$ cat src/rtl/sar_search_controller_pkg.sv
// Shared definitions for the successive-approximation search controller:
// FSM state encoding, default operand width and bit-index counter sizing.
package sar_search_controller_pkg;

    typedef enum logic [1:0] {
        StIdle  = 2'd0,
        StTrial = 2'd1,
        StDone  = 2'd2
    } sar_state_e;

    localparam int unsigned SAR_DEFAULT_N = 2;

    function automatic int unsigned idx_width(input int unsigned n);
        return (n > 1) ? $clog2(n) : 1;
    endfunction

endpackage

$ cat src/rtl/sar_search_controller.sv
// MSB-first successive-approximation search: drives a trial value to an external
// "guess > target" comparator and converges on the target in N decisions.
module sar_search_controller
    import sar_search_controller_pkg::*;
#(
    parameter int unsigned N = SAR_DEFAULT_N
) (
    input  logic         clk,
    input  logic         reset,
    input  logic         start,
    input  logic         guess_greater_than_target,
    output logic [N-1:0] guess,
    output logic         busy,
    output logic         done,
    output logic [N-1:0] result
);

    localparam int unsigned IW = idx_width(N);

    sar_state_e    r_state, w_state_next;
    logic [N-1:0]  r_guess, w_guess_next;
    logic [N-1:0]  r_result, w_result_next;
    logic [IW-1:0] r_idx, w_idx_next;
    logic          r_busy, w_busy_next;
    logic          r_done, w_done_next;
    logic [N-1:0]  w_trial;

    always_ff @(posedge clk or posedge reset) begin
        if (reset) begin
            r_state  <= StIdle;
            r_guess  <= '0;
            r_result <= '0;
            r_idx    <= IW'(N - 1);
            r_busy   <= 1'b0;
            r_done   <= 1'b0;
        end else begin
            r_state  <= w_state_next;
            r_guess  <= w_guess_next;
            r_result <= w_result_next;
            r_idx    <= w_idx_next;
            r_busy   <= w_busy_next;
            r_done   <= w_done_next;
        end
    end

    always_comb begin
        w_state_next  = r_state;
        w_guess_next  = r_guess;
        w_result_next = r_result;
        w_idx_next    = r_idx;
        w_busy_next   = r_busy;
        w_done_next   = 1'b0;
        w_trial       = r_guess;

        unique case (r_state)
            StIdle, StDone: begin
                if (start) begin
                    w_guess_next        = '0;
                    w_guess_next[N-1]   = 1'b1;
                    w_idx_next          = IW'(N - 1);
                    w_busy_next         = 1'b1;
                    w_state_next        = StTrial;
                end else begin
                    w_busy_next  = 1'b0;
                    w_state_next = StIdle;
                end
            end
            StTrial: begin
                // Comparator says we overshot: drop the bit under test.
                if (guess_greater_than_target) begin
                    w_trial[r_idx] = 1'b0;
                end
                if (r_idx != '0) begin
                    w_trial[r_idx - IW'(1)] = 1'b1;
                    w_idx_next              = r_idx - IW'(1);
                end else begin
                    w_result_next = w_trial;
                    w_busy_next   = 1'b0;
                    w_done_next   = 1'b1;
                    w_state_next  = StDone;
                end
                w_guess_next = w_trial;
            end
            default: begin
                w_busy_next  = 1'b0;
                w_state_next = StIdle;
            end
        endcase
    end

    assign guess  = r_guess;
    assign busy   = r_busy;
    assign done   = r_done;
    assign result = r_result;

endmodule

$ cat config.mk
export PLATFORM = asap7
export DESIGN_NAME = sar_search_controller
export DESIGN_NICKNAME = d
export VERILOG_FILES = /design/src/rtl/sar_search_controller_pkg.sv /design/src/rtl/sar_search_controller.sv
export SDC_FILE = /design/constraint.sdc
export NUM_CORES = 1
export LEC_CHECK = 0
export ABC_CLOCK_PERIOD_IN_PS = 225
export BUFFER_PORTS_ARGS = -buffer_cell BUFx2_ASAP7_75t_R
export CORE_AREA = 1 1 5.1 5.3
export CORNER = BC
export DETAILED_ROUTE_END_ITERATION = 16
export DIE_AREA = 0 0 6.1 6.3
export GPL_TIMING_DRIVEN = 0
export PLACE_DENSITY_LB_ADDON = 0.08
export SLEW_MARGIN = 20
export SYNTH_ARGS = -nofsm -noshare
export SYNTH_HDL_FRONTEND = slang
export SYNTH_SLANG_ARGS = --single-unit
$ cat constraint.sdc
# times in ps, capacitances in fF
create_clock -name clk -period 225 [get_ports clk]
set_input_delay 45 -clock clk [delete_from_list [all_inputs] [get_ports clk]]
set_output_delay 45 -clock clk [all_outputs]
set_load 10 [all_outputs]
$ cat asap7_excerpts/config.mk
# Excerpt of asap7/config.mk
# The design's config.mk overrides what is set with ?=.
export DONT_USE_CELLS          = *x1p*_ASAP7* *xp*_ASAP7*
export DONT_USE_CELLS          += SDF* ICG*
export IO_PLACER_H             ?= M4
export IO_PLACER_V             ?= M5
export PLACE_DENSITY ?= 0.60
export MIN_ROUTING_LAYER       ?= M2
export MIN_CLK_ROUTING_LAYER   ?= M4
export MAX_ROUTING_LAYER       ?= M7
$ cat asap7_excerpts/tech.lef
# Excerpt of asap7/lef/asap7_tech_1x_201209.lef
LAYER M2
  TYPE ROUTING ;
  DIRECTION HORIZONTAL ;
  WIDTH 0.018 ;
  PITCH 0.045 0.036 ;
END M2
LAYER M3
  TYPE ROUTING ;
  DIRECTION VERTICAL ;
  PITCH 0.036 ;
  WIDTH 0.018 ;
END M3
LAYER M4
  TYPE ROUTING ;
  DIRECTION HORIZONTAL ;
  PITCH 0.048 ;
  WIDTH 0.024 ;
END M4
LAYER M5
  TYPE ROUTING ;
  DIRECTION VERTICAL ;
  PITCH 0.048 ;
  WIDTH 0.024 ;
END M5
LAYER M6
  TYPE ROUTING ;
  DIRECTION HORIZONTAL ;
  PITCH 0.064 ;
  WIDTH 0.032 ;
END M6
LAYER M7
  TYPE ROUTING ;
  DIRECTION VERTICAL ;
  PITCH 0.064 ;
  WIDTH 0.032 ;
  TYPE ROUTING ;
  DIRECTION VERTICAL ;
END M7
# Excerpt of asap7/lef/asap7sc7p5t_28_R_1x_220121a.lef
SITE asap7sc7p5t
  CLASS CORE ;
  SIZE 0.054 BY 0.270 ;
END asap7sc7p5t
$ cat asap7_excerpts/setRC.tcl
# Excerpt of asap7/setRC.tcl
# kohm/um and fF/um, for estimates until the routed wires are extracted.
set_layer_rc -layer M2 -resistance 4.62311E-02 -capacitance 1.84542E-01
set_layer_rc -layer M3 -resistance 3.63251E-02 -capacitance 1.53955E-01
set_layer_rc -layer M4 -resistance 2.03083E-02 -capacitance 1.89434E-01
set_layer_rc -layer M5 -resistance 1.93005E-02 -capacitance 1.71593E-01
set_layer_rc -layer M6 -resistance 1.18619E-02 -capacitance 1.76146E-01
set_layer_rc -layer M7 -resistance 1.25311E-02 -capacitance 1.47030E-01
set_wire_rc -signal -resistance 3.23151E-02 -capacitance 1.73323E-01
set_wire_rc -clock -resistance 5.13971E-02 -capacitance 1.44549E-01
$ cat asap7_excerpts/cells.lib
/* Excerpt of the cell library that the flow read, with its values unchanged. Cells: for some kinds
   of gate, the type with the most instances after synthesis (run 1). Some cells of the worst setup
   path after synthesis (run 1) are included. Some of that path's arcs have their delay table, with
   only the index points near the path's slews and loads. Further tables are examples, with their
   first few index points only. Units and nominal conditions, the same in each file, are given once.
   Everything else is left out. */
/* asap7/lib/NLDM/asap7sc7p5t_AO_RVT_FF_nldm_211120.lib.gz */
library (asap7sc7p5t_AO_RVT_FF_nldm_211120) {
  delay_model : table_lookup;
  capacitive_load_unit (1,ff);
  leakage_power_unit : "1pW";
  time_unit : "1ps";
  voltage_unit : "1V";
  nom_temperature : 0;
  nom_voltage : 0.77;
  operating_conditions (PVT_0P77V_0C) {
    process : 1;
    temperature : 0;
    voltage : 0.77;
  }
  cell (AO21x1_ASAP7_75t_R) {
    area : 0.08748;
    leakage_power () {
      value : 82.0151;
    }
    pin (Y) {
      direction : output;
      function : "(A1 * A2) + (B)";
    }
    pin (A1) {
      direction : input;
      capacitance : 0.620008;
    }
    pin (A2) {
      direction : input;
      capacitance : 0.634173;
    }
    pin (B) {
      direction : input;
      capacitance : 0.634463;
    }
  }
}
/* asap7/lib/NLDM/asap7sc7p5t_INVBUF_RVT_FF_nldm_220122.lib.gz */
library (asap7sc7p5t_INVBUF_RVT_FF_nldm_211120) {
  lu_table_template (delay_template_7x7_x1) {
    variable_1 : input_net_transition;
    variable_2 : total_output_net_capacitance;
  }
  cell (INVx1_ASAP7_75t_R) {
    area : 0.04374;
    leakage_power () {
      value : 32.6162;
    }
    pin (Y) {
      direction : output;
      function : "!A";
      timing () {
        related_pin : "A";
        timing_sense : negative_unate;
        timing_type : combinational;
        cell_rise (delay_template_7x7_x1) {
          index_1 ("20, 40, 80");
          index_2 ("5.76, 11.52");
          values ( \
            "23.6779, 38.7117", \
            "30.6086, 45.8807", \
            "41.2033, 59.6935" \
          );
        }
      }
    }
    pin (A) {
      direction : input;
      capacitance : 0.683716;
    }
  }
}
/* asap7/lib/NLDM/asap7sc7p5t_OA_RVT_FF_nldm_211120.lib.gz */
library (asap7sc7p5t_OA_RVT_FF_nldm_211120) {
  cell (OA21x2_ASAP7_75t_R) {
    area : 0.10206;
    leakage_power () {
      value : 118.393;
    }
    pin (Y) {
      direction : output;
      function : "(A1 * B) + (A2 * B)";
    }
    pin (A1) {
      direction : input;
      capacitance : 0.618357;
    }
    pin (A2) {
      direction : input;
      capacitance : 0.64849;
    }
    pin (B) {
      direction : input;
      capacitance : 0.636321;
    }
  }
}
/* asap7/lib/NLDM/asap7sc7p5t_SIMPLE_RVT_FF_nldm_211120.lib.gz */
library (asap7sc7p5t_SIMPLE_RVT_FF_nldm_250407) {
  cell (AND3x1_ASAP7_75t_R) {
    area : 0.08748;
    cell_leakage_power : 64.4823;
    leakage_power () {
      value : 64.4823;
    }
    pin (Y) {
      direction : output;
      function : "(A * B * C)";
    }
    pin (A) {
      direction : input;
      capacitance : 0.653322;
    }
    pin (B) {
      direction : input;
      capacitance : 0.612447;
    }
    pin (C) {
      direction : input;
      capacitance : 0.645417;
    }
  }
}
/* asap7/lib/NLDM/asap7sc7p5t_SEQ_RVT_FF_nldm_220123.lib */
library (asap7sc7p5t_SEQ_RVT_FF_nldm_220123) {
  lu_table_template (delay_template_7x7) {
    variable_1 : input_net_transition;
    variable_2 : total_output_net_capacitance;
  }
  power_lut_template (passive_power_template_7x1) {
    variable_1 : input_transition_time;
  }
  cell (DFFASRHQNx1_ASAP7_75t_R) {
    area : 0.37908;
    leakage_power () {
      value : 190.671;
    }
    pin (QN) {
      direction : output;
      function : "IQN";
      timing () {
        related_pin : "CLK";
        timing_sense : non_unate;
        timing_type : rising_edge;
        cell_fall (delay_template_7x7) {
          index_1 ("5, 10");
          index_2 ("1.44, 2.88, 5.76");
          values ( \
            "40.4407, 46.7566, 56.3899", \
            "41.9779, 48.2945, 57.9249" \
          );
        }
      }
    }
    pin (CLK) {
      direction : input;
      capacitance : 0.503152;
      internal_power () {
        when : "(!D * !RESETN * !SETN * !QN)";
        rise_power (passive_power_template_7x1) {
          index_1 ("5, 10");
          values ( \
            "0.3345, 0.32966" \
          );
        }
      }
    }
    pin (D) {
      direction : input;
      capacitance : 0.623429;
    }
    pin (RESETN) {
      direction : input;
      capacitance : 0.802909;
    }
    pin (SETN) {
      direction : input;
      capacitance : 1.16446;
    }
    ff (IQN,IQNN) {
      clear : "!SETN";
      clocked_on : "CLK";
      next_state : "!D";
      preset : "!RESETN";
    }
  }
}
# Word level (Yosys, flattened, before mapping)
# Index checks and enable logic that the tools add are counted.
# W data, S select, Z words.
op_classes:
  reduce_logical: 7
  muxes: 20
  order_cmp: 4
  n_addsub: 1
  n_eq_ne: 4
  bitwise_logic: 4
ops:
  columns: ["operator", "count"]
  rows:
  - ["$mux W2", 5]
  - ["$mux W1", 9]
  - ["$pmux W2 S2", 2]
  - ["$lt A1 B2 Y1 const B", 2]
  - ["$ne A2 B2 Y1 const B", 2]
  - ["$pmux W1 S2", 2]
  - ["$reduce_and A2 Y1", 2]
  - ["$and A2 B2 Y2", 1]
  - ["$demux W1 S1", 2]
  - ["$eq A2 B1 Y1 const B", 1]
  - ["$eq A2 B2 Y1 const B", 1]
  - ["$ge A1 B1 Y1 const B", 2]
  - ["$logic_and A1 B1 Y1", 2]
  - ["$logic_not A2 Y1", 1]
  - ["$not A2 Y2", 1]
  - ["$or A2 B2 Y2", 1]
  - ["$reduce_bool A2 Y1", 1]
  - ["$reduce_or A2 Y1", 1]
  - ["$not A1 Y1", 1]
  - ["$sub A1 B1 Y1 const B", 1]
word_totals:
  wordCells: 46
  reg_bits: 9

# Longest topological paths before layout
# Gate-level depths: netlist (run 1).
depth:
  word_depth: 11
  mapped_depth: 4
  depth_no_buf: 3

# Worst setup path before layout (run 1)
# OpenSTA, ideal clock, no wires.
synth_path:
  kind: "reg2out"
  from: "reg r_result[0], in the netlist result[0]"
  to: "out result[0]"
  t_arrival_ps: 76.3
  path_buffers: 0
  stages_incl_launch_ff: 2
  t_required_ps: 180.0
  setup_slack_ps: 103.7
  cell_sequence: "DFFASRHQNx1 -> INVx1"
synth_rtl:
  columns: ["element", "line", "source"]
  rows:
  - ["start: declaration", "sar_search_controller.sv:22", "logic [N-1:0] r_result, w_result_next;"]
  - ["start signal: assignment", "sar_search_controller.sv:39", "r_result <= w_result_next;"]
  - ["end: declaration", "sar_search_controller.sv:15", "output logic [N-1:0] result"]
# No word-level cell between the ends.

# Worst setup path in the final report (run 1)
layout_path:
  from: "reg r_busy, in the netlist busy"
  to: "out busy"
layout_rtl:
  columns: ["element", "line", "source"]
  rows:
  - ["start: declaration", "sar_search_controller.sv:24", "logic r_busy, w_busy_next;"]
  - ["start signal: assignment", "sar_search_controller.sv:41", "r_busy <= w_busy_next;"]
  - ["end: declaration", "sar_search_controller.sv:13", "output logic busy,"]
# No word-level cell between the ends.

# Cells and area after synthesis (run 1), for the excerpt's cell types
synth_cell_usage:
  columns: ["cell_type", "count", "total_area_um2"]
  rows:
  - ["DFFASRHQNx1", 8, 3.033]
  - ["INVx1", 8, 0.350]
  - ["AO21x1", 4, 0.350]
  - ["OA21x2", 3, 0.306]
  - ["AND3x1", 2, 0.175]
  - ["types not in the excerpt (10)", 11, 1.225]
  - ["total", 36, 5.438]

# Cell delays on the worst setup path before layout (run 1)
# OpenSTA, ideal clock, no wires.
synth_launch:
  kind: "reg2out"
  launch_clock_arrival_ps: 0.0
synth_path_arcs:
  columns: ["cell_type", "arc", "edge_in_out", "in_slew_ps", "fanout", "output_load_fF", "arc_delay_ps", "out_arrival_ps"]
  rows:
  - ["DFFASRHQNx1", "CLK to QN", "rise to fall", 0.0, 2, 1.91, 41.0, 41.0]
  - ["INVx1", "A to Y", "fall to rise", 21.6, 1, 10.00, 35.3, 76.3]
synth_path_end:
  t_arrival_ps: 76.3
  t_required_ps: 180.0
  setup_slack_ps: 103.7

==> results.toml, run 1 <==
[logic_synthesis]
syn_avg_cell_area_um2 = 0.151
synth-simple-area-share_pct = 17.4
synth_cells = 36
synth_top_area_share_pct = 55.8
synth_comb_area_leader = "simple AND/OR/NAND/NOR gates"
yosys_warnings = 1
synthesis.area_um2 = 5.44
synthAdderAreaFrac_pct = 0
ys_seq_area_share_pct = 55.8
synth_common_cells = "DFFASRHQNx1 (8), INVx1 (8), AO21x1 (4), OA21x2 (3)"
async_flop_share_pct = 100
synth_ff_type = "DFFASRHQNx1"
yosysTopAreaCell = "DFFASRHQNx1"
synth_compound_area_share_pct = 14.2
synth_area_leaders = "DFFASRHQNx1 (56%), AO21x1 (6.4%), INVx1 (6.4%), OA21x2 (5.6%), AND3x4 (3.8%)"
synth-xor-area-share_pct = 0
synth-seq-cells = 8
ys_types = 15

[sta]
final-setup-viol-count = 0
fin_worst_skew_ps = 1.30
max-slew-margin-rel_pct = 84.1
finalHoldViolCount = 0
fin_hold_ws_ps = 27.2
setup_tns_ps = 0
period_needed_ps = 168
period_share_pct = 74.7
grt_setup_unrepaired = "no"
slew_viol_final = 0
worst_slew_pin_slew_ps = 50.9
fmax_mhz = 5950

[placement]
dp.cells = 82
dp_hpwl_um = 74.2
place_congestion = 0.462
port_buffers = 9
place_area_um2 = 7.28

[detailed_routing]
drt_drc_violations_left = 0
drt_iter0_markers = 0
vias = 361
wl_per_cell_um = 1.06
wl_um = 90
viasPerCell = 4.25
dr.pass1.iters = 1
ant_nets = 0

[final_layout]
utilization_pct = 45.7
stdcell_area_um2 = 7.49
final_cells = 85
drive_gt1_share_pct = 34.5
fillers = 93
regArea_um2 = 3.03
multi_input_area_um2 = 1.72
final_nets = 61
antenna_cells = 0
area_growth_syn_to_layout_pct = 37.8

[floorplan]
start_util_pct = 33.2
top_level_ports = 10
core_um2 = 16.4
die_w_um = 6.10
std_cell_rows = 15
dieArea_um2 = 38.4
die_h_um = 6.30

[power]
p_per_area_nw_per_um2 = 47000
irDropWorstVdd_mv = 9.63
leakagePower_nw = 3.15

[critical_path]
critical_path.max_fanout = 9
critPathLaunchType = "register"
r2r_setup_slack_ps = 98
worstRegToRegCells = 3
r2r_end = "result[0]"
critPathKind = "register to output pin"
r2r-start = "r_state[1]"
crit_arrival_ps = 123
endpoint_kind = "output pin"
required_ps = 180

[clocking]
cts-root-buf = "BUFx2"
cts_resized = 0
cts.clk_slew.worst_paths_ps = 11
cts_tree = "built"
clock_path_buffers = 2
worstSkewPairLatency_ps = 27
htreeDepth = 1
cts_hold_buf = 0
clkSinkCount = 8
cts_buffers = 3
postCtsSetupBuffers = 0

[grt]
gr-total-overflow = 0
grt_usage_pct = 3.49
grt_pass1_wl_um = 160
grt_pass1_vias = 357
grt_max_degree = 10

[flow_run]
cap_violations = 0

[outcome]
outcome = "finished, final reports clean"

[worst_hold_path]
hold_class = "primary input to async pin"
layout by cell type, fill, tap and decap left out, drive strengths merged, types with 2 or more instances in the layout:
master	instances
AND3	3
AO21	4
BUF	13
DFFASRHQN	8
INV	9
NAND2	2
OA21	3
TIEHI	8
kinds of logic after synthesis:
family / after synthesis
AO/OA/AOI/OAI: 8
other: 1
buffers and inverters: 10
AND/OR/NAND/NOR: 9
flip-flops: 8
worst max path at each step:
stage	start	endpoint	slack, ps
after global placement	busy	busy	88
after CTS	busy	busy	56
final	busy	busy	57
after global routing	busy	busy	51
after detailed placement	busy	busy	88
after floorplan	result[0]	result[0]	104
worst max-delay path, cell delays in order (launching register included):
cell         delay [ps]
DFFASRHQNx1          42
BUFx6f               20
INVx8                 6
BUFx2                25
area by class of cell:
type	instances	share of cell area [%]
plain buffers	1	1.95
clock buffers	3	2.92
inverters	9	6.61
multi-input cells	17	23.0
flip-flops and latches	8	40.5
well taps	30	11.7
tie cells	8	4.67
repair buffers	9	8.75
layer usage:
| metal | global-route usage [%] | wire, um | vias up |
|---|---|---|---|
| M1 | - | - | 144 |
| M2 | 7.37 | 36 | 189 |
| M3 | 5.45 | 39 | 21 |
| M4 | 2.41 | 10 | 7 |
| M5 | 2.39 | 4 | 0 |
| M6 | 0 | 0 | 0 |
| M7 | 0 | 0 | - |
sequential cells by signal, indices dropped and copies added (netlist names):
name and count:
guess 2, r_idx 1, done 1, busy 1
result 2, r_state 1
where the power goes:
| part | switching (mW) | internal, mW | leakage [nW] |
|---|---|---|---|
| Clock | 0.0170 | 0.0178 | 0.130 |
| Combinational | 0.131 | 0.0733 | 2.10 |
| Sequential | 0.0195 | 0.0933 | 0.921 |
| Total | 0.168 | 0.184 | 3.15 |
per-stage QoR:
stage	power, mW	setup slack (ps)
global placement	0.318	87.6
CTS	0.355	56.5
global route	0.365	51.0
finish	0.352	56.8
detailed placement	0.320	87.8
floorplan	0.285	104
Power figures use the tool's default switching activity.
==> run 2: changes to the inputs <==
ABC_AREA = 1   (was not set)
ABC_CLOCK_PERIOD_IN_PS = 142   (was 225)
clock period = 142 ps   (was 225 ps; I/O delays follow)
==> results.toml, run 2 <==
[final_layout]
final_cells = 94
final_common_cell = "BUFx2"
final_cell_mix = "BUFx2 (11), DFFASRHQNx1 (8), TIEHIx1 (8)"
antenna_cells = 0
drive_gt1_share_pct = 48.4
area_growth_syn_to_layout_pct = 38.6
final_nets = 70

[floorplan]
top_level_ports = 10
die_h_um = 6.30
dieArea_um2 = 38.4
die_w_um = 6.10
std_cell_rows = 15
start_util_pct = 39.6
core_um2 = 16.4

[logic_synthesis]
synth-simple-area-share_pct = 28.0
ys_seq_area_share_pct = 46.6
synth_area_leaders = "DFFASRHQNx1 (47%), NAND2x2 (9.0%), OAI21x1 (7.2%), NOR2x2 (6.7%), NAND3x2 (4.5%)"
synthAdderAreaFrac_pct = 0
synth-seq-cells = 8
synth-xor-area-share_pct = 0
synth_common_cells = "DFFASRHQNx1 (8), INVx1 (6), INVx2 (4), NAND2x2 (4), OAI21x1 (4)"
yosysMostFrequentCell = "DFFASRHQNx1"
synth_cells = 42
synth_ff_type = "DFFASRHQNx1"
yosys_warnings = 1
synth_compound_area_share_pct = 11.9
synthesis.area_um2 = 6.50
syn_avg_cell_area_um2 = 0.155
ys_types = 17
synth_comb_area_leader = "simple AND/OR/NAND/NOR gates"
yosysTopAreaCell = "DFFASRHQNx1"
async_flop_share_pct = 100
synth_top_area_share_pct = 46.6

[clocking]
cts-root-buf = "BUFx2"
worstSkewPairLatency_ps = 27
cts_hold_buf = 0
clock_path_buffers = 2
htreeDepth = 1
cts_tree = "built"
cts_buffers = 3
clkSinkCount = 8
cts.clk_slew.worst_paths_ps = 11

[detailed_routing]
ant_nets = 0
drt_drc_violations_left = 0
wl_per_cell_um = 0.957
drt_iter0_markers = 4
viasPerCell = 4.05
vias = 381
wl_um = 90
dr.pass1.iters = 2

[grt]
grt_pass1_vias = 390
grt_pass1_wl_um = 153
gr-total-overflow = 0
grt_max_degree = 9
grt_usage_pct = 3.34

[sta]
worst_slew_pin_slew_ps = 50.7
period_needed_ps = 139
period_share_pct = 97.6
grt_setup_unrepaired = "no"
setup_tns_ps = 0
fin_worst_skew_ps = 1.23
max-slew-margin-rel_pct = 84.1
slew_viol_final = 0
fmax_mhz = 7210
final-setup-viol-count = 0
finalHoldViolCount = 0
fin_hold_ws_ps = 10.5

[critical_path]
critPathLaunchType = "register"
critical_path.max_fanout = 3
required_ps = 114
endpoint_kind = "output pin"
critPathKind = "register to output pin"
crit_arrival_ps = 110

[power]
irDropWorstVdd_mv = 14.8
leakagePower_nw = 4.31
p_per_area_nw_per_um2 = 76800

[placement]
place_congestion = 0.490
dp.cells = 88
dp_hpwl_um = 77.2
port_buffers = 9

[worst_hold_path]
hold_class = "primary input to async pin"

[flow_run]
cap_violations = 0

[outcome]
outcome = "finished, final reports clean"
-- run 2: worst max-delay path: stages (launching register included) --
cell and delay [ps]:
DFFASRHQNx1 42, INVx2 12, BUFx2 28
-- run 2: layer usage --
metal	track usage, %	share of wire [%]	vias to the layer above	wire (um)
M1	-	-	156	-
M2	6.24	34	200	31
M3	6.02	48	15	43
M4	1.72	7.8	10	7
M5	2.61	6.7	0	6
M6	0	0	0	0
M7	0	0	-	0
-- run 2: final timing paths --
path / start / endpoint / slack, ps / cells after the start
min reg2reg: result[1] / result[1] / 48 / 3
min: reset / done / 10 / 2
max in group asynchronous: reset / r_idx / 105 / 2
max: guess[1] / guess[1] / 3 / 2
max reg2reg: busy / result[1] / 11 / 5
min in group clk: start / guess[1] / 17 / 3
-- run 2: metrics by stage --
| stage | area [um2] | total power [mW] | utilization [%] | worst slack, ps |
|---|---|---|---|---|
| finish | 9.01 | 0.692 | 54.9 | 3.36 |
| global route | 9.01 | 0.717 | 54.9 | 0.0899 |
| CTS | 8.92 | 0.690 | 54.4 | -0.264 |
| detailed placement | 8.34 | 0.598 | 50.8 | 7.58 |
| global placement | 8.34 | 0.596 | 50.8 | 8.71 |
| floorplan | 6.81 | 0.541 | - | 8.89 |
-- run 2: logic make-up after synthesis --
group / Yosys count
compound gates: 7
other cells: 1
flops: 8
simple gates: 13
buf+inv: 13
-- run 2: power breakdown --
group	leakage, nW	switching (mW)	internal (mW)
Combinational	3.25	0.293	0.160
Clock	0.130	0.0280	0.0283
Sequential	0.924	0.0366	0.147
Total	4.31	0.357	0.335
-- run 2: cell type report --
type	count	area [um2]
tap	30	0.875
tie	8	0.350
timing repair buffer	12	1.11
sequential	8	3.03
inverter	12	0.685
multi-input combinational	20	2.60
clock buffer	3	0.219
buffer	1	0.146
fill	109	7.39
-- run 2: timing repair --
action	in CTS	in global routing
setup buffers	2	1
endpoints found under the setup margin	2	1
pin swaps	0	0
resized for setup	4	0
